Note: the PDK is modified. The flow below ran on ASAP7 with modified .lib files, in which the cells' delays, pin capacitances and power were randomly rescaled. The results are therefore not those of the original ASAP7. The other PDK files (.lef, .gds, wire RC) are unchanged.

[src/rtl/activation_lut_fetch_pkg.sv]
// ============================================================================
// Module      : activation_lut_fetch_pkg
// Description : Shared constants and types for the activation LUT fetch stage
//               and the downstream linear interpolator.
// Revision    : 1.0 - initial release
// ============================================================================
`default_nettype none

package activation_lut_fetch_pkg;

  localparam int DATA_WIDTH  = 8;
  localparam int FRAC_BITS   = 4;
  localparam int INT_BITS    = DATA_WIDTH - FRAC_BITS;
  // One extra sample so that the top interval still has a right-hand neighbour.
  localparam int TABLE_DEPTH = (2 ** INT_BITS) + 1;
  localparam int ADDR_WIDTH  = $clog2(TABLE_DEPTH);

  typedef logic signed [DATA_WIDTH-1:0] fixed_t;
  typedef logic        [ADDR_WIDTH-1:0] lut_addr_t;

  // Integer part of x converted to offset binary: inverting the sign bit of a
  // two's complement value is the same as adding 2**(INT_BITS-1).
  function automatic lut_addr_t x_to_addr(input logic [DATA_WIDTH-1:0] x);
    lut_addr_t a;
    a = '0;
    a[INT_BITS-1:0] = {~x[DATA_WIDTH-1], x[DATA_WIDTH-2:FRAC_BITS]};
    return a;
  endfunction

endpackage

`default_nettype wire

[src/rtl/activation_lut_fetch_sample_table.sv]
// ============================================================================
// Module      : activation_sample_table
// Description : TABLE_DEPTH x DATA_WIDTH flop register file. One synchronous
//               write port, two combinational read ports (addr, addr+1).
// Revision    : 1.0 - initial release
// ============================================================================
`default_nettype none

module activation_sample_table
  import activation_lut_fetch_pkg::*;
(
  input  logic                  clk_i,
  input  logic                  rst_ni,
  input  logic                  we_i,
  input  logic [ADDR_WIDTH-1:0] waddr_i,
  input  logic [DATA_WIDTH-1:0] wdata_i,
  input  logic [ADDR_WIDTH-1:0] raddr_i,
  output logic [DATA_WIDTH-1:0] rdata0_o,
  output logic [DATA_WIDTH-1:0] rdata1_o
);

  localparam lut_addr_t LAST_ADDR = lut_addr_t'(TABLE_DEPTH - 1);

  fixed_t    mem_q [TABLE_DEPTH];
  lut_addr_t raddr1;

  assign raddr1 = raddr_i + lut_addr_t'(1);

  // Sample storage; writes to addresses beyond the table are dropped.
  always_ff @(posedge clk_i or negedge rst_ni) begin
    if (!rst_ni) begin
      for (int i = 0; i < TABLE_DEPTH; i++) begin
        mem_q[i] <= '0;
      end
    end else if (we_i && (waddr_i <= LAST_ADDR)) begin
      mem_q[waddr_i] <= wdata_i;
    end
  end

  // Read ports; the range guard only keeps the index legal, the fetch stage
  // never presents an address past TABLE_DEPTH-2.
  always_comb begin
    rdata0_o = '0;
    rdata1_o = '0;
    if (raddr_i <= LAST_ADDR) rdata0_o = mem_q[raddr_i];
    if (raddr1  <= LAST_ADDR) rdata1_o = mem_q[raddr1];
  end

endmodule

`default_nettype wire

[src/rtl/activation_lut_fetch.sv]
// ============================================================================
// Module      : activation_lut_fetch
// Description : Splits a fixed-point pre-activation into table index and
//               fraction, fetches the bracketing samples and presents
//               base / next / change / remaining to the interpolator.
//               Two-stage pipeline, valid/ready on both sides.
// Revision    : 1.0 - initial release
// ============================================================================
`default_nettype none

module activation_lut_fetch
  import activation_lut_fetch_pkg::*;
(
  input  logic                  clk_i,
  input  logic                  rst_ni,
  input  logic                  cfg_we_i,
  input  logic [ADDR_WIDTH-1:0] cfg_addr_i,
  input  logic [DATA_WIDTH-1:0] cfg_data_i,
  input  logic                  in_valid_i,
  output logic                  in_ready_o,
  input  logic [DATA_WIDTH-1:0] x_in_i,
  output logic                  out_valid_o,
  input  logic                  out_ready_i,
  output logic [DATA_WIDTH-1:0] base_o,
  output logic [DATA_WIDTH-1:0] next_data_o,
  output logic [DATA_WIDTH-1:0] change_o,
  output logic [DATA_WIDTH-1:0] remaining_o
);

  logic                 en;
  logic                 s1_valid_q, s1_valid_d;
  lut_addr_t            s1_addr_q,  s1_addr_d;
  logic [FRAC_BITS-1:0] s1_rem_q,   s1_rem_d;
  logic                 out_valid_q, out_valid_d;
  fixed_t               base_q,   base_d;
  fixed_t               next_q,   next_d;
  fixed_t               change_q, change_d;
  fixed_t               rem_q,    rem_d;
  fixed_t               rd0, rd1;

  // The whole pipeline moves as one; a stalled output freezes both stages.
  assign en         = !out_valid_q || out_ready_i;
  assign in_ready_o = en;

  activation_sample_table u_table (
    .clk_i    (clk_i),
    .rst_ni   (rst_ni),
    .we_i     (cfg_we_i),
    .waddr_i  (cfg_addr_i),
    .wdata_i  (cfg_data_i),
    .raddr_i  (s1_addr_q),
    .rdata0_o (rd0),
    .rdata1_o (rd1)
  );

  // Next-state for both stages; stage-2 data only reloads on a valid beat.
  always_comb begin
    s1_valid_d  = s1_valid_q;
    s1_addr_d   = s1_addr_q;
    s1_rem_d    = s1_rem_q;
    out_valid_d = out_valid_q;
    base_d      = base_q;
    next_d      = next_q;
    change_d    = change_q;
    rem_d       = rem_q;
    if (en) begin
      s1_valid_d  = in_valid_i;
      s1_addr_d   = x_to_addr(x_in_i);
      s1_rem_d    = x_in_i[FRAC_BITS-1:0];
      out_valid_d = s1_valid_q;
      if (s1_valid_q) begin
        base_d   = rd0;
        next_d   = rd1;
        change_d = rd1 - rd0;
        rem_d    = {{INT_BITS{1'b0}}, s1_rem_q};
      end
    end
  end

  // Pipeline registers; reset discards any in-flight beat.
  always_ff @(posedge clk_i or negedge rst_ni) begin
    if (!rst_ni) begin
      s1_valid_q  <= 1'b0;
      s1_addr_q   <= '0;
      s1_rem_q    <= '0;
      out_valid_q <= 1'b0;
      base_q      <= '0;
      next_q      <= '0;
      change_q    <= '0;
      rem_q       <= '0;
    end else begin
      s1_valid_q  <= s1_valid_d;
      s1_addr_q   <= s1_addr_d;
      s1_rem_q    <= s1_rem_d;
      out_valid_q <= out_valid_d;
      base_q      <= base_d;
      next_q      <= next_d;
      change_q    <= change_d;
      rem_q       <= rem_d;
    end
  end

  assign out_valid_o = out_valid_q;
  assign base_o      = base_q;
  assign next_data_o = next_q;
  assign change_o    = change_q;
  assign remaining_o = rem_q;

endmodule

`default_nettype wire
[config.mk]
export PLATFORM = asap7
export DESIGN_NAME = activation_lut_fetch
export DESIGN_NICKNAME = d
export VERILOG_FILES = /design/src/rtl/activation_lut_fetch_pkg.sv /design/src/rtl/activation_lut_fetch_sample_table.sv /design/src/rtl/activation_lut_fetch.sv
export SDC_FILE = /design/constraint.sdc
export NUM_CORES = 1
export LEC_CHECK = 0
export BC_NLDM_LIB_FILES = /design/modified/asap7sc7p5t_AO_RVT_FF_nldm_211120.lib /design/modified/asap7sc7p5t_INVBUF_RVT_FF_nldm_220122.lib /design/modified/asap7sc7p5t_OA_RVT_FF_nldm_211120.lib /design/modified/asap7sc7p5t_SIMPLE_RVT_FF_nldm_211120.lib /design/modified/asap7sc7p5t_SEQ_RVT_FF_nldm_220123.lib
export BUFFER_PORTS_ARGS = -buffer_cell BUFx4_ASAP7_75t_R
export CAP_MARGIN = 20
export CORE_MARGIN = 1
export CORE_UTILIZATION = 50
export CORNER = BC
export CTS_CLUSTER_DIAMETER = 30
export CTS_CLUSTER_SIZE = 16
export DETAILED_ROUTE_END_ITERATION = 10
export GPL_TIMING_DRIVEN = 0
export PLACE_DENSITY = 0.69
export SYNTH_ARGS = -nofsm -noshare
export SYNTH_HDL_FRONTEND = slang
export SYNTH_SLANG_ARGS = --single-unit
[constraint.sdc]
# times in ps, capacitances in fF
create_clock -name clk_i -period 400 [get_ports clk_i]
set_input_delay 0 -clock clk_i [delete_from_list [all_inputs] [get_ports clk_i]]
set_output_delay 0 -clock clk_i [all_outputs]
set_load 3 [all_outputs]
[asap7_excerpts/config.mk]
# From asap7/config.mk (excerpt)
# A value set with ?= is a default, which the design's own settings replace.
export DONT_USE_CELLS          = *x1p*_ASAP7* *xp*_ASAP7*
export DONT_USE_CELLS          += SDF* ICG*
export IO_PLACER_H             ?= M4
export IO_PLACER_V             ?= M5
export PLACE_DENSITY ?= 0.60
export MIN_ROUTING_LAYER       ?= M2
export MIN_CLK_ROUTING_LAYER   ?= M4
export MAX_ROUTING_LAYER       ?= M7
[asap7_excerpts/tech.lef]
# From asap7/lef/asap7_tech_1x_201209.lef (excerpt)
LAYER M1
  TYPE ROUTING ;
  DIRECTION VERTICAL ;
  PITCH 0.036 ;
  WIDTH 0.018 ;
END M1
LAYER M2
  TYPE ROUTING ;
  DIRECTION HORIZONTAL ;
  WIDTH 0.018 ;
  PITCH 0.045 0.036 ;
END M2
LAYER M3
  TYPE ROUTING ;
  DIRECTION VERTICAL ;
  PITCH 0.036 ;
  WIDTH 0.018 ;
END M3
LAYER M4
  TYPE ROUTING ;
  DIRECTION HORIZONTAL ;
  PITCH 0.048 ;
  WIDTH 0.024 ;
END M4
LAYER M5
  TYPE ROUTING ;
  DIRECTION VERTICAL ;
  PITCH 0.048 ;
  WIDTH 0.024 ;
END M5
LAYER M6
  TYPE ROUTING ;
  DIRECTION HORIZONTAL ;
  PITCH 0.064 ;
  WIDTH 0.032 ;
END M6
LAYER M7
  TYPE ROUTING ;
  DIRECTION VERTICAL ;
  PITCH 0.064 ;
  WIDTH 0.032 ;
  TYPE ROUTING ;
  DIRECTION VERTICAL ;
END M7
# From asap7/lef/asap7sc7p5t_28_R_1x_220121a.lef (excerpt)
SITE asap7sc7p5t
  CLASS CORE ;
  SIZE 0.054 BY 0.270 ;
END asap7sc7p5t
[asap7_excerpts/setRC.tcl]
# From asap7/setRC.tcl (excerpt)
# kohm/um and fF/um, for estimates until the routed wires are extracted.
set_layer_rc -layer M2 -resistance 4.62311E-02 -capacitance 1.84542E-01
set_layer_rc -layer M3 -resistance 3.63251E-02 -capacitance 1.53955E-01
set_layer_rc -layer M4 -resistance 2.03083E-02 -capacitance 1.89434E-01
set_layer_rc -layer M5 -resistance 1.93005E-02 -capacitance 1.71593E-01
set_layer_rc -layer M6 -resistance 1.18619E-02 -capacitance 1.76146E-01
set_layer_rc -layer M7 -resistance 1.25311E-02 -capacitance 1.47030E-01
set_wire_rc -signal -resistance 3.23151E-02 -capacitance 1.73323E-01
set_wire_rc -clock -resistance 5.13971E-02 -capacitance 1.44549E-01
[asap7_excerpts/modified/cells.lib]
/* modified .lib: these are not the original PDK's values */
/* Excerpt of the modified library that the flow read. It holds, for a selection of cell families,
   the type with the most total area after synthesis of run 1. Some cells of the worst setup path
   after synthesis of run 1 are included. Delay tables are given for some arcs of that path, cut to
   the rows and columns near its slews and loads. Of an arc's conditions, only those that set its
   delay on the path are kept. The other tables are samples, cut to their first index points. All
   files have the units and conditions of the first. Everything else is left out. */
/* /design/modified/asap7sc7p5t_AO_RVT_FF_nldm_211120.lib (modified) */
library (asap7sc7p5t_AO_RVT_FF_nldm_211120) {
  delay_model : table_lookup;
  capacitive_load_unit (1,ff);
  leakage_power_unit : "1pW";
  time_unit : "1ps";
  voltage_unit : "1V";
  input_threshold_pct_fall : 50;
  input_threshold_pct_rise : 50;
  nom_voltage : 0.77;
  output_threshold_pct_fall : 50;
  output_threshold_pct_rise : 50;
  slew_lower_threshold_pct_fall : 10;
  slew_lower_threshold_pct_rise : 10;
  slew_upper_threshold_pct_fall : 90;
  slew_upper_threshold_pct_rise : 90;
  lu_table_template (delay_template_7x7_x1) {
    variable_1 : input_net_transition;
    variable_2 : total_output_net_capacitance;
  }
  cell (AO21x1_ASAP7_75t_R) {
    area : 0.08748;
    leakage_power () {
      value : 41.0076;
    }
    pin (Y) {
      direction : output;
      function : "(A1 * A2) + (B)";
    }
    pin (A1) {
      direction : input;
      capacitance : 0.465006;
      rise_capacitance : 0.465006;
      fall_capacitance : 0.458698;
    }
    pin (A2) {
      direction : input;
      capacitance : 0.47563;
      rise_capacitance : 0.47563;
      fall_capacitance : 0.475501;
    }
    pin (B) {
      direction : input;
      capacitance : 0.475847;
      rise_capacitance : 0.470113;
      fall_capacitance : 0.475847;
    }
  }
  cell (AO32x1_ASAP7_75t_R) {
    area : 0.11664;
    pin (Y) {
      direction : output;
      function : "(A1 * A2 * A3) + (B1 * B2)";
      timing () {
        related_pin : "B1";
        timing_sense : positive_unate;
        timing_type : combinational;
        when : "(A1 * A2 * !A3 * B2)";
        cell_fall (delay_template_7x7_x1) {
          index_1 ("5, 10");
          index_2 ("0.72, 1.44");
          values ( \
            "17.7751, 19.8945", \
            "18.9101, 21.0523" \
          );
        }
      }
    }
    pin (A1) {
      direction : input;
      capacitance : 0.41695;
      rise_capacitance : 0.413275;
      fall_capacitance : 0.41695;
    }
    pin (A2) {
      direction : input;
      capacitance : 0.352303;
      rise_capacitance : 0.352303;
      fall_capacitance : 0.349791;
    }
    pin (A3) {
      direction : input;
      capacitance : 0.388086;
      rise_capacitance : 0.388086;
      fall_capacitance : 0.385374;
    }
    pin (B1) {
      direction : input;
      capacitance : 0.364432;
      rise_capacitance : 0.363869;
      fall_capacitance : 0.364432;
    }
    pin (B2) {
      direction : input;
      capacitance : 0.332317;
      rise_capacitance : 0.332317;
      fall_capacitance : 0.328466;
    }
  }
}
/* /design/modified/asap7sc7p5t_INVBUF_RVT_FF_nldm_220122.lib (modified) */
library (asap7sc7p5t_INVBUF_RVT_FF_nldm_211120) {
  lu_table_template (delay_template_7x7_x1) {
    variable_1 : input_net_transition;
    variable_2 : total_output_net_capacitance;
  }
  cell (BUFx2_ASAP7_75t_R) {
    area : 0.0729;
    leakage_power () {
      value : 56.5361;
    }
    pin (Y) {
      direction : output;
      function : "A";
    }
    pin (A) {
      direction : input;
      capacitance : 0.478945;
      rise_capacitance : 0.478945;
      fall_capacitance : 0.478666;
    }
  }
  cell (BUFx6f_ASAP7_75t_R) {
    area : 0.1458;
    pin (Y) {
      direction : output;
      function : "A";
      timing () {
        related_pin : "A";
        timing_sense : positive_unate;
        timing_type : combinational;
        cell_fall (delay_template_7x7_x1) {
          index_1 ("10, 20");
          index_2 ("2.88, 5.76, 11.52");
          values ( \
            "13.2314, 14.8343, 17.5676", \
            "16.2762, 17.9039, 20.5871" \
          );
        }
      }
    }
    pin (A) {
      direction : input;
      capacitance : 1.10652;
      rise_capacitance : 1.10652;
      fall_capacitance : 1.10358;
    }
  }
  cell (INVx1_ASAP7_75t_R) {
    area : 0.04374;
    leakage_power () {
      value : 17.6127;
    }
    pin (Y) {
      direction : output;
      function : "!A";
      timing () {
        related_pin : "A";
        timing_sense : negative_unate;
        timing_type : combinational;
        cell_rise (delay_template_7x7_x1) {
          index_1 ("5, 10");
          index_2 ("0.72, 1.44");
          values ( \
            "3.75808, 5.18704", \
            "4.82754, 6.40386" \
          );
        }
      }
    }
    pin (A) {
      direction : input;
      capacitance : 0.635856;
      rise_capacitance : 0.635821;
      fall_capacitance : 0.635856;
    }
  }
}
/* /design/modified/asap7sc7p5t_OA_RVT_FF_nldm_211120.lib (modified) */
library (asap7sc7p5t_OA_RVT_FF_nldm_211120) {
  lu_table_template (delay_template_7x7_x1) {
    variable_1 : input_net_transition;
    variable_2 : total_output_net_capacitance;
  }
  power_lut_template (power_template_7x7_x1) {
    variable_1 : input_transition_time;
    variable_2 : total_output_net_capacitance;
  }
  cell (OA211x2_ASAP7_75t_R) {
    area : 0.11664;
    pin (Y) {
      direction : output;
      function : "(A1 * B * C) + (A2 * B * C)";
      timing () {
        related_pin : "B";
        timing_sense : positive_unate;
        timing_type : combinational;
        when : "(A1 * A2 * C)";
        cell_fall (delay_template_7x7_x1) {
          index_1 ("5, 10");
          index_2 ("1.44, 2.88, 5.76");
          values ( \
            "23.0138, 25.6048, 29.7206", \
            "24.439, 27.0271, 31.1523" \
          );
        }
      }
    }
    pin (A1) {
      direction : input;
      capacitance : 0.524931;
      rise_capacitance : 0.52054;
      fall_capacitance : 0.524931;
    }
    pin (A2) {
      direction : input;
      capacitance : 0.553306;
      rise_capacitance : 0.552965;
      fall_capacitance : 0.553306;
    }
    pin (B) {
      direction : input;
      capacitance : 0.423906;
      rise_capacitance : 0.423906;
      fall_capacitance : 0.417382;
    }
    pin (C) {
      direction : input;
      capacitance : 0.433843;
      rise_capacitance : 0.433843;
      fall_capacitance : 0.425968;
    }
  }
  cell (OA21x2_ASAP7_75t_R) {
    area : 0.10206;
    leakage_power () {
      value : 68.6679;
    }
    pin (Y) {
      direction : output;
      function : "(A1 * B) + (A2 * B)";
      internal_power () {
        related_pin : "B";
        when : "(!A1 * A2)";
        rise_power (power_template_7x7_x1) {
          index_1 ("5, 10, 20");
          index_2 ("1.44, 2.88, 5.76");
          values ( \
            "0.256476, 0.268345, 0.281571", \
            "0.249507, 0.260588, 0.274517", \
            "0.243889, 0.251819, 0.256703" \
          );
        }
      }
    }
    pin (A1) {
      direction : input;
      capacitance : 0.599806;
      rise_capacitance : 0.591816;
      fall_capacitance : 0.599806;
    }
    pin (A2) {
      direction : input;
      capacitance : 0.629035;
      rise_capacitance : 0.629035;
      fall_capacitance : 0.628968;
    }
    pin (B) {
      direction : input;
      capacitance : 0.617231;
      rise_capacitance : 0.617231;
      fall_capacitance : 0.610374;
    }
  }
}
/* /design/modified/asap7sc7p5t_SIMPLE_RVT_FF_nldm_211120.lib (modified) */
library (asap7sc7p5t_SIMPLE_RVT_FF_nldm_250407) {
  lu_table_template (delay_template_7x7) {
    variable_1 : input_net_transition;
    variable_2 : total_output_net_capacitance;
  }
  power_lut_template (power_template_7x7) {
    variable_1 : input_transition_time;
    variable_2 : total_output_net_capacitance;
  }
  cell (AND2x2_ASAP7_75t_R) {
    area : 0.08748;
    cell_leakage_power : 53.0059;
    leakage_power () {
      value : 53.0059;
    }
    pin (Y) {
      direction : output;
      function : "(A * B)";
      timing () {
        related_pin : "A";
        timing_sense : positive_unate;
        timing_type : combinational;
        cell_rise (delay_template_7x7) {
          index_1 ("5, 10");
          index_2 ("1.44, 2.88");
          values ( \
            "8.79588, 10.302", \
            "9.38298, 10.8877" \
          );
        }
      }
    }
    pin (A) {
      direction : input;
      capacitance : 0.429801;
      rise_capacitance : 0.429801;
      fall_capacitance : 0.421219;
    }
    pin (B) {
      direction : input;
      capacitance : 0.438528;
      rise_capacitance : 0.437866;
      fall_capacitance : 0.438528;
    }
  }
  cell (MAJx2_ASAP7_75t_R) {
    area : 0.13122;
    cell_leakage_power : 116.497;
    leakage_power () {
      value : 116.497;
    }
    pin (Y) {
      direction : output;
      function : "(A * B) + (A * C) + (B * C)";
      timing () {
        related_pin : "C";
        timing_sense : positive_unate;
        timing_type : combinational;
        when : "(!A * B)";
        cell_fall (delay_template_7x7) {
          index_1 ("5, 10");
          index_2 ("1.44, 2.88");
          values ( \
            "16.9465, 19.1607", \
            "18.1244, 20.3367" \
          );
        }
      }
    }
    pin (A) {
      direction : input;
      capacitance : 0.574277;
      rise_capacitance : 0.574277;
      fall_capacitance : 0.574011;
    }
    pin (B) {
      direction : input;
      capacitance : 1.08811;
      rise_capacitance : 1.0785;
      fall_capacitance : 1.08811;
    }
    pin (C) {
      direction : input;
      capacitance : 0.937042;
      rise_capacitance : 0.934824;
      fall_capacitance : 0.937042;
    }
  }
  cell (NAND2x1_ASAP7_75t_R) {
    area : 0.08748;
    cell_leakage_power : 61.3392;
    leakage_power () {
      value : 61.3392;
    }
    pin (Y) {
      direction : output;
      function : "(!A) + (!B)";
      timing () {
        related_pin : "A";
        timing_sense : negative_unate;
        timing_type : combinational;
        cell_rise (delay_template_7x7) {
          index_1 ("5, 10, 20");
          index_2 ("0.72, 1.44");
          values ( \
            "8.06514, 10.1475", \
            "9.76974, 11.8645", \
            "12.7861, 15.2785" \
          );
        }
      }
      internal_power () {
        related_pin : "B";
        rise_power (power_template_7x7) {
          index_1 ("5, 10");
          index_2 ("0.72, 1.44");
          values ( \
            "0.383308, 0.41908", \
            "0.3496, 0.380635" \
          );
        }
      }
    }
    pin (A) {
      direction : input;
      capacitance : 0.981872;
      rise_capacitance : 0.981872;
      fall_capacitance : 0.951232;
    }
    pin (B) {
      direction : input;
      capacitance : 0.9833;
      rise_capacitance : 0.981835;
      fall_capacitance : 0.9833;
    }
  }
  cell (NOR2x1_ASAP7_75t_R) {
    area : 0.08748;
    cell_leakage_power : 38.5332;
    leakage_power () {
      value : 38.5332;
    }
    pin (Y) {
      direction : output;
      function : "(!A * !B)";
      timing () {
        related_pin : "A";
        timing_sense : negative_unate;
        timing_type : combinational;
        cell_rise (delay_template_7x7) {
          index_1 ("5, 10");
          index_2 ("0.72, 1.44, 2.88");
          values ( \
            "4.39324, 5.61638, 8.0087", \
            "5.18236, 6.44454, 8.84883" \
          );
        }
      }
    }
    pin (A) {
      direction : input;
      capacitance : 0.904235;
      rise_capacitance : 0.873783;
      fall_capacitance : 0.904235;
    }
    pin (B) {
      direction : input;
      capacitance : 0.916478;
      rise_capacitance : 0.916478;
      fall_capacitance : 0.914851;
    }
  }
  cell (OR3x1_ASAP7_75t_R) {
    area : 0.08748;
    cell_leakage_power : 48.7805;
    leakage_power () {
      value : 48.7805;
    }
    pin (Y) {
      direction : output;
      function : "(A) + (B) + (C)";
    }
    pin (A) {
      direction : input;
      capacitance : 0.45105;
      rise_capacitance : 0.45105;
      fall_capacitance : 0.450202;
    }
    pin (B) {
      direction : input;
      capacitance : 0.423099;
      rise_capacitance : 0.415007;
      fall_capacitance : 0.423099;
    }
    pin (C) {
      direction : input;
      capacitance : 0.445925;
      rise_capacitance : 0.436882;
      fall_capacitance : 0.445925;
    }
  }
  cell (OR5x1_ASAP7_75t_R) {
    area : 0.11664;
    pin (Y) {
      direction : output;
      function : "(A) + (B) + (C) + (D) + (E)";
      timing () {
        related_pin : "E";
        timing_sense : positive_unate;
        timing_type : combinational;
        cell_fall (delay_template_7x7) {
          index_1 ("5, 10");
          index_2 ("0.72, 1.44");
          values ( \
            "31.8234, 35.0302", \
            "32.6673, 35.8662" \
          );
        }
      }
    }
    pin (A) {
      direction : input;
      capacitance : 0.391465;
      rise_capacitance : 0.391465;
      fall_capacitance : 0.390151;
    }
    pin (B) {
      direction : input;
      capacitance : 0.36051;
      rise_capacitance : 0.352648;
      fall_capacitance : 0.36051;
    }
    pin (C) {
      direction : input;
      capacitance : 0.359127;
      rise_capacitance : 0.350884;
      fall_capacitance : 0.359127;
    }
    pin (D) {
      direction : input;
      capacitance : 0.359407;
      rise_capacitance : 0.350523;
      fall_capacitance : 0.359407;
    }
    pin (E) {
      direction : input;
      capacitance : 0.387538;
      rise_capacitance : 0.378088;
      fall_capacitance : 0.387538;
    }
  }
  cell (TIEHIx1_ASAP7_75t_R) {
    area : 0.04374;
    cell_leakage_power : 0.605392;
    leakage_power () {
      value : 0.605392;
    }
    pin (H) {
      direction : output;
      function : "1";
    }
  }
  cell (XNOR2x2_ASAP7_75t_R) {
    area : 0.16038;
    cell_leakage_power : 158.996;
    leakage_power () {
      value : 158.996;
    }
    pin (Y) {
      direction : output;
      function : "(A * B) + (!A * !B)";
      timing () {
        related_pin : "A";
        timing_sense : non_unate;
        timing_type : combinational;
        cell_rise (delay_template_7x7) {
          index_1 ("5, 10, 20");
          index_2 ("1.44, 2.88");
          values ( \
            "16.5882, 18.4022", \
            "17.5126, 19.3308", \
            "19.1303, 20.9462" \
          );
        }
      }
    }
    pin (A) {
      direction : input;
      capacitance : 1.11471;
      rise_capacitance : 1.1081;
      fall_capacitance : 1.11471;
    }
    pin (B) {
      direction : input;
      capacitance : 1.04477;
      rise_capacitance : 1.04477;
      fall_capacitance : 0.945764;
    }
  }
}
/* /design/modified/asap7sc7p5t_SEQ_RVT_FF_nldm_220123.lib (modified) */
library (asap7sc7p5t_SEQ_RVT_FF_nldm_220123) {
  lu_table_template (delay_template_7x7) {
    variable_1 : input_net_transition;
    variable_2 : total_output_net_capacitance;
  }
  power_lut_template (passive_power_template_7x1) {
    variable_1 : input_transition_time;
  }
  cell (DFFASRHQNx1_ASAP7_75t_R) {
    area : 0.37908;
    leakage_power () {
      value : 116.309;
    }
    pin (QN) {
      direction : output;
      function : "IQN";
      timing () {
        related_pin : "CLK";
        timing_sense : non_unate;
        timing_type : rising_edge;
        cell_fall (delay_template_7x7) {
          index_1 ("5, 10, 20");
          index_2 ("0.72, 1.44, 2.88");
          values ( \
            "30.3136, 33.5658, 38.808", \
            "31.5853, 34.8417, 40.0844", \
            "33.9111, 37.1623, 42.4123" \
          );
        }
      }
    }
    pin (CLK) {
      direction : input;
      capacitance : 0.417616;
      rise_capacitance : 0.417616;
      fall_capacitance : 0.417455;
      internal_power () {
        when : "(!D * !RESETN * !SETN * !QN)";
        rise_power (passive_power_template_7x1) {
          index_1 ("5, 10, 20");
          values ( \
            "0.478335, 0.471414, 0.46471" \
          );
        }
      }
    }
    pin (D) {
      direction : input;
      capacitance : 0.517446;
      rise_capacitance : 0.517446;
      fall_capacitance : 0.515024;
    }
    pin (RESETN) {
      direction : input;
      capacitance : 0.666414;
      rise_capacitance : 0.666414;
      fall_capacitance : 0.664251;
    }
    pin (SETN) {
      direction : input;
      capacitance : 0.966502;
      rise_capacitance : 0.964551;
      fall_capacitance : 0.966502;
    }
    ff (IQN,IQNN) {
      clear : "!SETN";
      clocked_on : "CLK";
      next_state : "!D";
      preset : "!RESETN";
    }
  }
}
# results with the modified .lib
# Use of the excerpt's cells after synthesis of run 1
synth_cells_by_type:
  columns: ["cell_type", "n", "area_um2"]
  rows:
  - ["DFFASRHQNx1", 174, 65.960]
  - ["OA21x2", 126, 12.860]
  - ["NAND2x1", 138, 12.072]
  - ["AO21x1", 108, 9.448]
  - ["OA211x2", 57, 6.648]
  - ["BUFx2", 83, 6.051]
  - ["NOR2x1", 66, 5.774]
  - ["INVx1", 103, 4.505]
  - ["AND2x2", 40, 3.499]
  - ["OR3x1", 30, 2.624]
  - ["XNOR2x2", 10, 1.604]
  - ["MAJx2", 5, 0.656]
  - ["BUFx6f", 4, 0.583]
  - ["AO32x1", 4, 0.467]
  - ["OR5x1", 3, 0.350]
  - ["TIEHIx1", 1, 0.044]
  - ["other types (24)", 152, 19.362]
  - ["all cells", 1104, 152.507]

# Cell delays on the worst setup path before layout of run 1
# OpenSTA, ideal clock, no wires.
synth_path_start:
  path_type: "flip-flop to flip-flop"
  launch_clk_at_ps: 0.0
synth_arcs:
  columns: ["cell_type", "pins", "edge_in_out", "input_slew_ps", "fanout", "load_fF", "cell_delay_ps"]
  rows:
  - ["DFFASRHQNx1", "CLK to QN", "rise to fall", 0.0, 3, 1.92, 34.0]
  - ["BUFx6f", "A to Y", "fall to fall", 18.0, 10, 7.83, 18.3]
  - ["BUFx6f", "A to Y", "fall to fall", 10.2, 10, 5.50, 14.8]
  - ["AO21x1", "B to Y", "fall to fall", 8.0, 1, 0.36, 12.7]
  - ["AO32x1", "B1 to Y", "fall to fall", 5.0, 1, 0.42, 16.9]
  - ["OA211x2", "B to Y", "fall to fall", 6.4, 1, 0.53, 21.8]
  - ["OA33x2", "A2 to Y", "fall to fall", 8.1, 2, 2.29, 28.4]
  - ["OA221x2", "C to Y", "fall to fall", 13.0, 2, 1.54, 18.4]
  - ["MAJx2", "C to Y", "fall to fall", 9.3, 1, 0.63, 16.7]
  - ["OA21x2", "A2 to Y", "fall to fall", 5.9, 3, 1.73, 15.9]
  - ["OR5x1", "E to Y", "fall to fall", 7.9, 1, 0.42, 31.0]
  - ["OA211x2", "B to Y", "fall to fall", 9.8, 1, 0.52, 22.7]
synth_capture:
  arrival_time_ps: 251.4
  required_ps: 395.3
  setup_slack_ps: 143.9

# results with the modified .lib
==> impl_metrics.ini, run 1 <==
[timing]
min_period_ps = 289
timing_worst_slew_pin_value_ps = 124
final_cycle_share = 0.723
grt_setup_unrepaired = no
timing_max_transition_violations_final = 0
report.final.hold_viol_count = 0
finalSetupTns_ps = 0
achievable-frequency_mhz = 3460
fin_skew_ps = 4.89
timing.slew.headroom = 0.612
hold_slack_ps = 3.81
finalSetupViolCount = 0

[clock_tree]
clk_latency_ps = 61
cts_inserted_buffers = 17
clk_root_buffer_cell = BUFx4
cts_htree_levels = 4
clock_slew_seen_by_the_registers_of_the_worst_setup_and_hold_paths_ps = 12
cts_repair_resize_count = 0
cts.path.max_buffers = 2
cts_num_sinks = 174
tritoncts_clock_tree = built

[routing]
via_per_inst = 7.80
drt-pass1-iter-count = 4
wirelength_mm = 4.35
ant_nets = 0
starting_drc_count_in_detailed_routing = 380
vias = 12400
drc_errors = 0
wl_per_cell_um = 2.73

[synth]
synth-compound-area-share = 0.283
yosysSeqAreaShare = 0.433
synth_fa_ha_area_frac = 0.00564
synth_comb_area_leader = compound AO/OA/AOI/OAI gates
post-synth-top-area-cell = DFFASRHQNx1
yosys.area_share.xor_xnor = 0.0105
ys_ff_latch = 174
syn-instance-count = 1104
post_synth_and_or_nand_nor_area_fraction = 0.189
yosysWarnings = 1
synth_area_um2 = 153
synth_cell_type_count = 40
post_synth_main_area_contributors = DFFASRHQNx1 (43%), OA21x2 (8.4%), NAND2x1 (7.9%)
yosys.area.top_type_share = 0.433
synth_area_per_cell_um2 = 0.138

[place]
hpwlAfterDp_mm = 3.06
io_buffers = 50
place_congestion = 0.656

[hold_path]
hold_path_class = in2reg
hold_path_depth = 6

[grt]
grt_max_degree = 175
grt_pass1_wl_mm = 6.33
globalRouteOverflowTotal = 0
grt_util_all_layers = 0.138
via_count_of_the_first_global_routing_pass = 10600

[floorplan]
row_count = 64
die_w_um = 19.5
fp.coreArea_um2 = 300
die_h_um = 19.5
initial_core_utilization = 0.508
floorplan.die_area_um2 = 379
num_io_pins = 60

[worst_setup_path]
critical_path.cell_chain = BUFx6f -> INVx2 -> BUFx3 -> BUFx3 -> AO31x2 -> AO222x2 -> AOI22x1 -> NOR3x1 -> FAx1 -> MAJx2 -> AOI221x1 -> OR5x1 -> AND3x1
crit-reg2reg-launch = s1_addr_q[1]
timing.setup.critical_path_class = reg2reg
critical_path.startpoint = s1_addr_q[1]
regToRegEndpoint = change_o[6]
worst-path-buf-inv = 4
type_of_origin_of_the_critical_path = flop
timing.critical_path.mode_cell = BUFx3
critPathRequiredTime_ps = 456
cp.depth = 13
worst_ep_arrival_time_ps = 345
critical_path_maximum_fanout = 10
critical-path-top-delay-family = buffers and inverters
crit_path_end = change_o[6]
critPathCaptureType = flop
critical-path-max-stage-delay_ps = 38
slack_of_the_worst_reg_to_reg_path_ps = 111
slowest_stage = DFFASRHQNx1
number_of_cells_on_the_worst_reg_to_reg_path = 13

[job]
timing.max_cap.violations = 0

[layout]
drive_gt1_frac = 0.379
most_frequent_standard_cell_in_the_layout_excluding_fill_and_tap_cells = BUFx2
n_antenna_cell = 0
finish.utilization = 0.607
fill_cells = 1615
syn2layout_area_growth_pct = 19.7
finalNetCount = 1481
layout.cells.most_common_list = BUFx2 (186), DFFASRHQNx1 (174), TIEHIx1 (174)

[power]
power.total_mw = 3.44
vdd.ir_drop.worst_mv = 5.88
p_leak_nw = 60.4
powerDensity_nw_per_um2 = 18800

[run_status]
status = finished clean
[worst min-delay path by stage]
stage | from | end | slack (ps)
after floorplan | rst_ni | base_o[0] | -14
after global placement | x_in_i[1] | s1_rem_q[1] | 19
after detailed placement | x_in_i[0] | s1_rem_q[0] | 20
after CTS | cfg_addr_i[1] | u_table.mem_q[123] | 0.8
after global routing | cfg_addr_i[1] | u_table.mem_q[122] | 2
final | cfg_addr_i[1] | u_table.mem_q[120] | 4
[report_power, final]
group / switching [mW] / total [mW] / internal [mW]
Sequential: 0.122 / 1.30 / 1.18
Clock: 0.244 / 0.777 / 0.533
Combinational: 0.492 / 1.36 / 0.870
[routing by layer]
layer	global-route usage	part of all wire	wire, um	up-vias
M5	0.0343	0.033	144	0
M2	0.323	0.33	1450	6847
M1	-	-	-	4287
M4	0.0333	0.14	600	133
M7	0	0	0	-
M3	0.282	0.50	2160	1175
M6	0	0	0	0
[metrics by stage]
step,setup WS (ps),std cells,cell area [um^2]
2_1_floorplan,144,1280,160
3_3_place_gp,115,1458,169
5_1_grt,105,1595,183
4_1_cts,114,1588,182
3_5_place_dp,115,1458,169
6_report,111,1595,183
[state kept, by name, indices dropped and copies added, names as in the netlist, 4 cells and up]
register       flops
base_o             8
s1_rem_q           4
u_table.mem_q    136
next_data_o        8
s1_addr_q          4
remaining_o        4
change_o           8
[synth_stat cells (all sizes together)]
cell,n
OA22,1
AND4,6
AOI221,5
OA221,1
OR3,30
OA222,10
OAI21,15
INV,105
MAJ,5
OAI22,2
TIELO,1
OR5,3
AO21,108
OR4,3
NOR3,3
AO31,2
OA33,2
AO22,3
OA211,57
AND2,40
AOI22,3
NOR2,66
NAND2,138
AOI211,11
TIEHI,1
DFFASRHQN,174
AND3,22
AO32,4
OA31,2
OA21,126
OR2,14
AO222,1
BUF,96
FA,1
AOI21,16
XNOR2,10
AO221,17
[cells by family (layout without fill, tap and decap cells)]
| kind of cell | count (synthesis) | after routing |
|---|---|---|
| DFF | 174 | 174 |
| adders and majority gates | 6 | 6 |
| other | 2 | 178 |
| xor gates and xnor gates | 10 | 10 |
| and+or+nand+nor | 325 | 325 |
| AOI/OAI and AO/OA | 386 | 386 |
| buffers and inverters | 201 | 388 |
[timing repair]
item / 4_1_cts / 5_1_grt
setup endpoints to repair: 0 / 0
setup buffers: 0 / 0
hold endpoints to repair: 149 / 174
hold buffers: 98 / 5
[worst register-to-register path, stage by stage (launching register included)]
cell	delay, ps
DFFASRHQNx1	38
BUFx6f	19
INVx2	12
BUFx3	23
BUFx3	26
AO31x2	18
AO222x2	25
AOI22x1	16
NOR3x1	15
FAx1	21
MAJx2	21
AOI221x1	13
OR5x1	34
AND3x1	7
[layout make-up]
cell class	count	area [um^2]	area share
Timing Repair Buffer	155	13.3	0.0726
Buffer	96	7.42	0.0407
Clock inverter	12	1.30	0.00711
Inverter	105	4.62	0.0253
Clock buffer	20	4.04	0.0221
Tap cell	128	3.73	0.0204
Sequential cell	174	66.0	0.361
Tie cell	178	7.79	0.0427
Multi-Input combinational cell	727	74.4	0.408
No activity file was read; power rests on OpenSTA's default activity.
==> run 2, diff against run 1 <==
Clock period 400 ps to 270 ps, I/O delays scaled along.
# results with the modified .lib
==> run 2 against run 1 <==
Against the previous run: the flow now finishes with violations (setup timing); die area stayed put; via count is 0.96% higher; clock-buffer cell count stayed put; sequential cell count stayed put; wire length is 0.99% higher; combinational power is 56% higher; clock skew is 0.13 ps higher; sequential share of layout area is 0.63 points lower; utilization is 1.1 points higher; clock power is 48% higher; first-iteration DRC count is 2.4% lower; maximum frequency is 5.4% higher; largest cell class unchanged.
==> impl_metrics.ini, run 2 (synthesized netlist as in run 1, its figures left out) <==
[hold_path]
min_from = cfg_addr_i[1]
hold_path_class = in2reg
holdPathEnd = u_table.mem_q[124]
hold_path_depth = 6

[layout]
largest-register = u_table.mem_q
finalNetCount = 1498
fill_cells = 1606
multi_input_gate_area_in_the_final_layout_um2 = 74.7
area.sequential_um2 = 66.0
design_area_um2 = 186
layout.cells.most_common_list = DFFASRHQNx1 (174), TIEHIx1 (174), BUFx2 (173)
n_antenna_cell = 0
finish.utilization = 0.618
syn2layout_area_growth_pct = 21.8
drive_gt1_frac = 0.389
flip_flop_count_of_the_largest_register_all_copies_and_words_added = 136
finalNonFillerCells = 1612

[floorplan]
num_io_pins = 60
row_count = 64
die_w_um = 19.5
fp.coreArea_um2 = 300
floorplan.die_area_um2 = 379
initial_core_utilization = 0.508
die_h_um = 19.5

[worst_setup_path]
worst-path-buf-inv = 3
regToRegEndpoint = change_o[5]
critical-path-top-delay-family = compound AO/OA/AOI/OAI gates
critPathRequiredTime_ps = 324
critPathCaptureType = flop
number_of_cells_on_the_worst_reg_to_reg_path = 11
critical-path-max-stage-delay_ps = 35
crit-reg2reg-launch = s1_addr_q[0]
slowest_stage = DFFASRHQNx1
slack_of_the_worst_reg_to_reg_path_ps = -4
critical_path_maximum_fanout = 10
worst_ep_arrival_time_ps = 329
timing.critical_path.mode_cell = OA211x2
type_of_origin_of_the_critical_path = flop
timing.setup.critical_path_class = reg2reg
critical_path.cell_chain = BUFx6f -> INVx2 -> BUFx6f -> OA211x2 -> OR3x1 -> OA211x2 -> OA221x2 -> MAJx2 -> OA21x2 -> OR5x1 -> OA211x2

[timing]
final_cycle_share = 1.02
timing_max_transition_violations_final = 0
finalSetupViolCount = 1
finalSetupTns_ps = -4.29
setup_ws_ps = -4.29
timing_worst_slew_pin_value_ps = 107
achievable-frequency_mhz = 3650
report.final.hold_viol_count = 0
min_period_ps = 274
fin_skew_ps = 5.02
timing.slew.headroom = 0.666
grt_setup_unrepaired = yes

[grt]
grt_pass1_wl_mm = 6.40
grt_util_all_layers = 0.139
via_count_of_the_first_global_routing_pass = 10700
grt_max_degree = 175
globalRouteOverflowTotal = 0

[routing]
wl_m2_mm = 1.46
via_per_inst = 7.79
m3RoutedLength_mm = 2.20
drc_errors = 0
starting_drc_count_in_detailed_routing = 371
drt-pass1-iter-count = 4
m4WireLength_um = 599
vias = 12600
ant_nets = 0
wl_per_cell_um = 2.73
wirelength_mm = 4.39

[power]
vdd.ir_drop.worst_mv = 8.78
powerDensity_nw_per_um2 = 28000
p_leak_nw = 62.6

[clock_tree]
clock_slew_seen_by_the_registers_of_the_worst_setup_and_hold_paths_ps = 12
cts.path.max_buffers = 2
cts_htree_levels = 4
clk_root_buffer_cell = BUFx4
cts_num_sinks = 174
clk_latency_ps = 61
cts_inserted_buffers = 17
tritoncts_clock_tree = built

[job]
timing.max_cap.violations = 0

[run_status]
failed_checks = setup timing
status = finished with violations

[place]
hpwlAfterDp_mm = 3.06
place_congestion = 0.656
placement.cell_area_um2 = 169
dp_cells = 1458
io_buffers = 50
==> run 2: final cells by class <==
class | instances | area share
tap | 128 | 0.0201
multi-input combinational | 727 | 0.402
clock buffer | 20 | 0.0217
buffer | 94 | 0.0463
inverter | 105 | 0.0249
tie | 178 | 0.0419
clock inverter | 12 | 0.00699
sequential | 174 | 0.355
timing repair buffer | 174 | 0.0808
==> run 2: worst max-delay path by stage <==
| stage | startpoint | end | slack (ps) | cells after the start |
|---|---|---|---|---|
| final | s1_addr_q[0] | change_o[5] | -4 | 11 |
| after global routing | s1_addr_q[1] | change_o[5] | -7 | 11 |
| after CTS | s1_addr_q[1] | change_o[4] | -2 | 13 |
| after detailed placement | s1_addr_q[1] | change_o[6] | -15 | 13 |
| after global placement | s1_addr_q[1] | change_o[6] | -15 | 13 |
| after floorplan | s1_addr_q[1] | change_o[5] | 14 | 11 |
==> run 2: timing repair <==
| item | 4_1_cts | 5_1_grt |
|---|---|---|
| gates resized for setup | 33 | 15 |
| setup buffers | 11 | 6 |
| hold endpoints to repair | 149 | 174 |
| endpoints found under the setup margin | 5 | 5 |
| hold buffers | 98 | 5 |
| pin swaps | 4 | 3 |
| gates cloned | 3 | 0 |
==> run 2: metal layers <==
metal | up-vias | share of wire | GRT usage
M1 | 4321 | - | -
M2 | 6962 | 0.33 | 0.327
M3 | 1142 | 0.50 | 0.286
M4 | 125 | 0.14 | 0.0317
M5 | 11 | 0.031 | 0.0352
M6 | 0 | 0.0018 | 0
M7 | - | 0 | 0
==> run 2: report_power, final <==
part           total (mW)  internal (mW)  switching (mW)
combinational        2.12           1.38           0.744
sequential           1.92           1.74           0.181
clock                1.15          0.789           0.362
total                5.20           3.91            1.29
==> run 2: worst min-delay path, delay by kind of cell <==
family / cells / cell delay (ps)
AOI/OAI and AO/OA: 1 / 10
buffers and inverters: 3 / 44
and+or+nand+nor: 2 / 18
==> run 2: through the flow <==
stage	hold WS [ps]	total power [mW]	worst slack (ps)
after floorplan	-14.0	3.44	13.9
after global placement	19.4	3.86	-15.4
after detailed placement	19.6	3.87	-14.7
after CTS	0.793	5.15	-2.02
after global routing	1.89	5.29	-6.99
final	3.97	5.20	-4.29
==> run 3, diff against run 2 <==
--- a/config.mk
+++ b/config.mk
@@ -16,2 +16,3 @@
 export DETAILED_ROUTE_END_ITERATION = 10
+export GPL_ROUTABILITY_DRIVEN = 0
 export GPL_TIMING_DRIVEN = 0
==> constraint.sdc (replaced) <==
# times in ps, capacitances in fF
create_clock -name clk_i -period 270 [get_ports clk_i]
set_input_delay 27 -clock clk_i [delete_from_list [all_inputs] [get_ports clk_i]]
set_output_delay 27 -clock clk_i [all_outputs]
set_load 3 [all_outputs]
# results with the modified .lib
==> run 3 against run 2 <==
Against the previous run: the flow still finishes with violations (setup timing); non-clock buffer count fell by 59; clock skew shrank 0.37 ps; worst setup slack improved by 0.21 ps; critical endpoint unchanged; hold slack better by 3.0 ps; via count is 2.3% lower; combinational power shrank 2%; sequential share of layout area grew 0.83 points; clock-buffer cell count did not move; largest power group unchanged; register-to-register slack barely moved; sequential power about the same; die area unchanged.
==> impl_metrics.ini, run 3 (synthesized netlist as in run 1, its figures left out) <==
[layout]
syn2layout_area_growth_pct = 19.0
finalNetCount = 1439
area.sequential_um2 = 66.0
fill_cells = 1638
flip_flop_count_of_the_largest_register_all_copies_and_words_added = 136
drive_gt1_frac = 0.364
largest-register = u_table.mem_q
finish.utilization = 0.604
n_antenna_cell = 0
design_area_um2 = 182
multi_input_gate_area_in_the_final_layout_um2 = 74.8
layout.cells.most_common_list = DFFASRHQNx1 (174), TIEHIx1 (174), NAND2x1 (135)

[floorplan]
initial_core_utilization = 0.508
die_h_um = 19.5
row_count = 64
die_w_um = 19.5
num_io_pins = 60
fp.coreArea_um2 = 300
floorplan.die_area_um2 = 379

[worst_setup_path]
timing.critical_path.mode_cell = OA211x2
worst-path-buf-inv = 2
type_of_origin_of_the_critical_path = flop
worst_ep_arrival_time_ps = 329
number_of_cells_on_the_worst_reg_to_reg_path = 11
regToRegEndpoint = change_o[5]
slack_of_the_worst_reg_to_reg_path_ps = -4
critPathCaptureType = flop
timing.setup.critical_path_class = reg2reg
critical_path.startpoint = s1_addr_q[1]
critical_path_maximum_fanout = 6
crit-reg2reg-launch = s1_addr_q[1]
critPathRequiredTime_ps = 325
slowest_stage = DFFASRHQNx1
critical_path.cell_chain = BUFx6f -> BUFx6f -> NAND2x2 -> OA211x2 -> OR3x1 -> OA211x2 -> OA221x2 -> MAJx2 -> OA21x2 -> OR5x1 -> OA211x2
critical-path-top-delay-family = compound AO/OA/AOI/OAI gates
critical-path-max-stage-delay_ps = 40

[run_status]
failed_checks = setup timing
status = finished with violations

[grt]
grt_max_degree = 175
via_count_of_the_first_global_routing_pass = 10300
globalRouteOverflowTotal = 0
grt_pass1_wl_mm = 6.23
grt_util_all_layers = 0.136

[clock_tree]
cts_htree_levels = 4
clk_root_buffer_cell = BUFx4
tritoncts_clock_tree = built
cts.path.max_buffers = 2
cts_num_sinks = 174
clk_latency_ps = 61
clock_slew_seen_by_the_registers_of_the_worst_setup_and_hold_paths_ps = 13
cts_inserted_buffers = 17

[routing]
drc_errors = 0
wl_per_cell_um = 2.77
vias = 12300
wirelength_mm = 4.30
ant_nets = 0
m3RoutedLength_mm = 2.13
m4WireLength_um = 583
drt-pass1-iter-count = 4
wl_m2_mm = 1.45
via_per_inst = 7.91
starting_drc_count_in_detailed_routing = 397

[timing]
min_period_ps = 274
final_cycle_share = 1.02
timing_worst_slew_pin_value_ps = 111
setup_ws_ps = -4.08
timing_max_transition_violations_final = 0
fin_skew_ps = 4.66
finalSetupViolCount = 1
grt_setup_unrepaired = yes
timing.slew.headroom = 0.653
report.final.hold_viol_count = 0
achievable-frequency_mhz = 3650

[power]
vdd.ir_drop.worst_mv = 8.78
p_leak_nw = 60.7
powerDensity_nw_per_um2 = 28400

[hold_path]
hold_path_class = in2reg
hold_path_depth = 4
min_from = out_ready_i
holdPathEnd = s1_rem_q[3]

[place]
io_buffers = 50
placement.cell_area_um2 = 169
hpwlAfterDp_mm = 3.06

[job]
timing.max_cap.violations = 0
==> run 3: changes by cell type in the layout (fill, tap and decap cells not counted) <==
cell / change
NAND2x1: -1
BUFx2: -59
NAND2x2: +1
==> run 3: repair_timing <==
action / in CTS / in global routing
gates resized for setup: 33 / 16
endpoints found under the setup margin: 5 / 5
gates cloned: 3 / 0
hold buffers: 37 / 7
pin swaps: 4 / 3
setup buffers: 11 / 6
endpoints found under the hold margin: 65 / 28
==> run 3: how the worst max path moves through the flow <==
stage,end,slack (ps),cells after the start
floorplan,change_o[5],14,11
global placement,change_o[6],-15,13
detailed placement,change_o[6],-15,13
CTS,change_o[4],-2,13
global route,change_o[5],-7,11
finish,change_o[5],-4,11
==> run 3: final cells by class <==
cell class / count / share of cell area
buffer: 94 / 0.0474
clock buffer: 20 / 0.0222
clock inverter: 12 / 0.00715
inverter: 105 / 0.0255
multi-input combinational: 727 / 0.412
sequential: 174 / 0.363
tap: 128 / 0.0206
tie: 178 / 0.0429
timing repair buffer: 115 / 0.0590
==> run 3: worst register-to-register path, stage delays in order, from the launching register on <==
cell	delay [ps]
DFFASRHQNx1	40
BUFx6f	19
BUFx6f	17
NAND2x2	6
OA211x2	23
OR3x1	24
OA211x2	27
OA221x2	27
MAJx2	18
OA21x2	16
OR5x1	32
OA211x2	23
==> run 3: metal layers <==
| metal | vias to the layer above | GRT usage | share of wire |
|---|---|---|---|
| M6 | 0 | 0 | 0.00023 |
| M4 | 132 | 0.0345 | 0.14 |
| M5 | 4 | 0.0357 | 0.033 |
| M2 | 6838 | 0.319 | 0.34 |
| M1 | 4203 | - | - |
| M3 | 1100 | 0.274 | 0.49 |
| M7 | - | 0 | 0 |
==> run 3: stage by stage <==
stage	power [mW]	hold WS, ps	setup WS [ps]	setup TNS, ps	cells
detailed placement	3.87	31.1	-14.7	-38.9	1458
CTS	5.10	0.0112	-2.02	-3.65	1541
finish	5.15	6.94	-4.08	-4.08	1553
global placement	3.86	31.5	-15.4	-40.7	1458
floorplan	3.44	13.0	13.9	0	1280
global route	5.25	4.87	-6.64	-16.3	1553
==> run 3: power by group <==
part | switching, mW | internal [mW]
Sequential | 0.182 | 1.74
Clock | 0.363 | 0.789
Combinational | 0.736 | 1.34
Total | 1.28 | 3.87
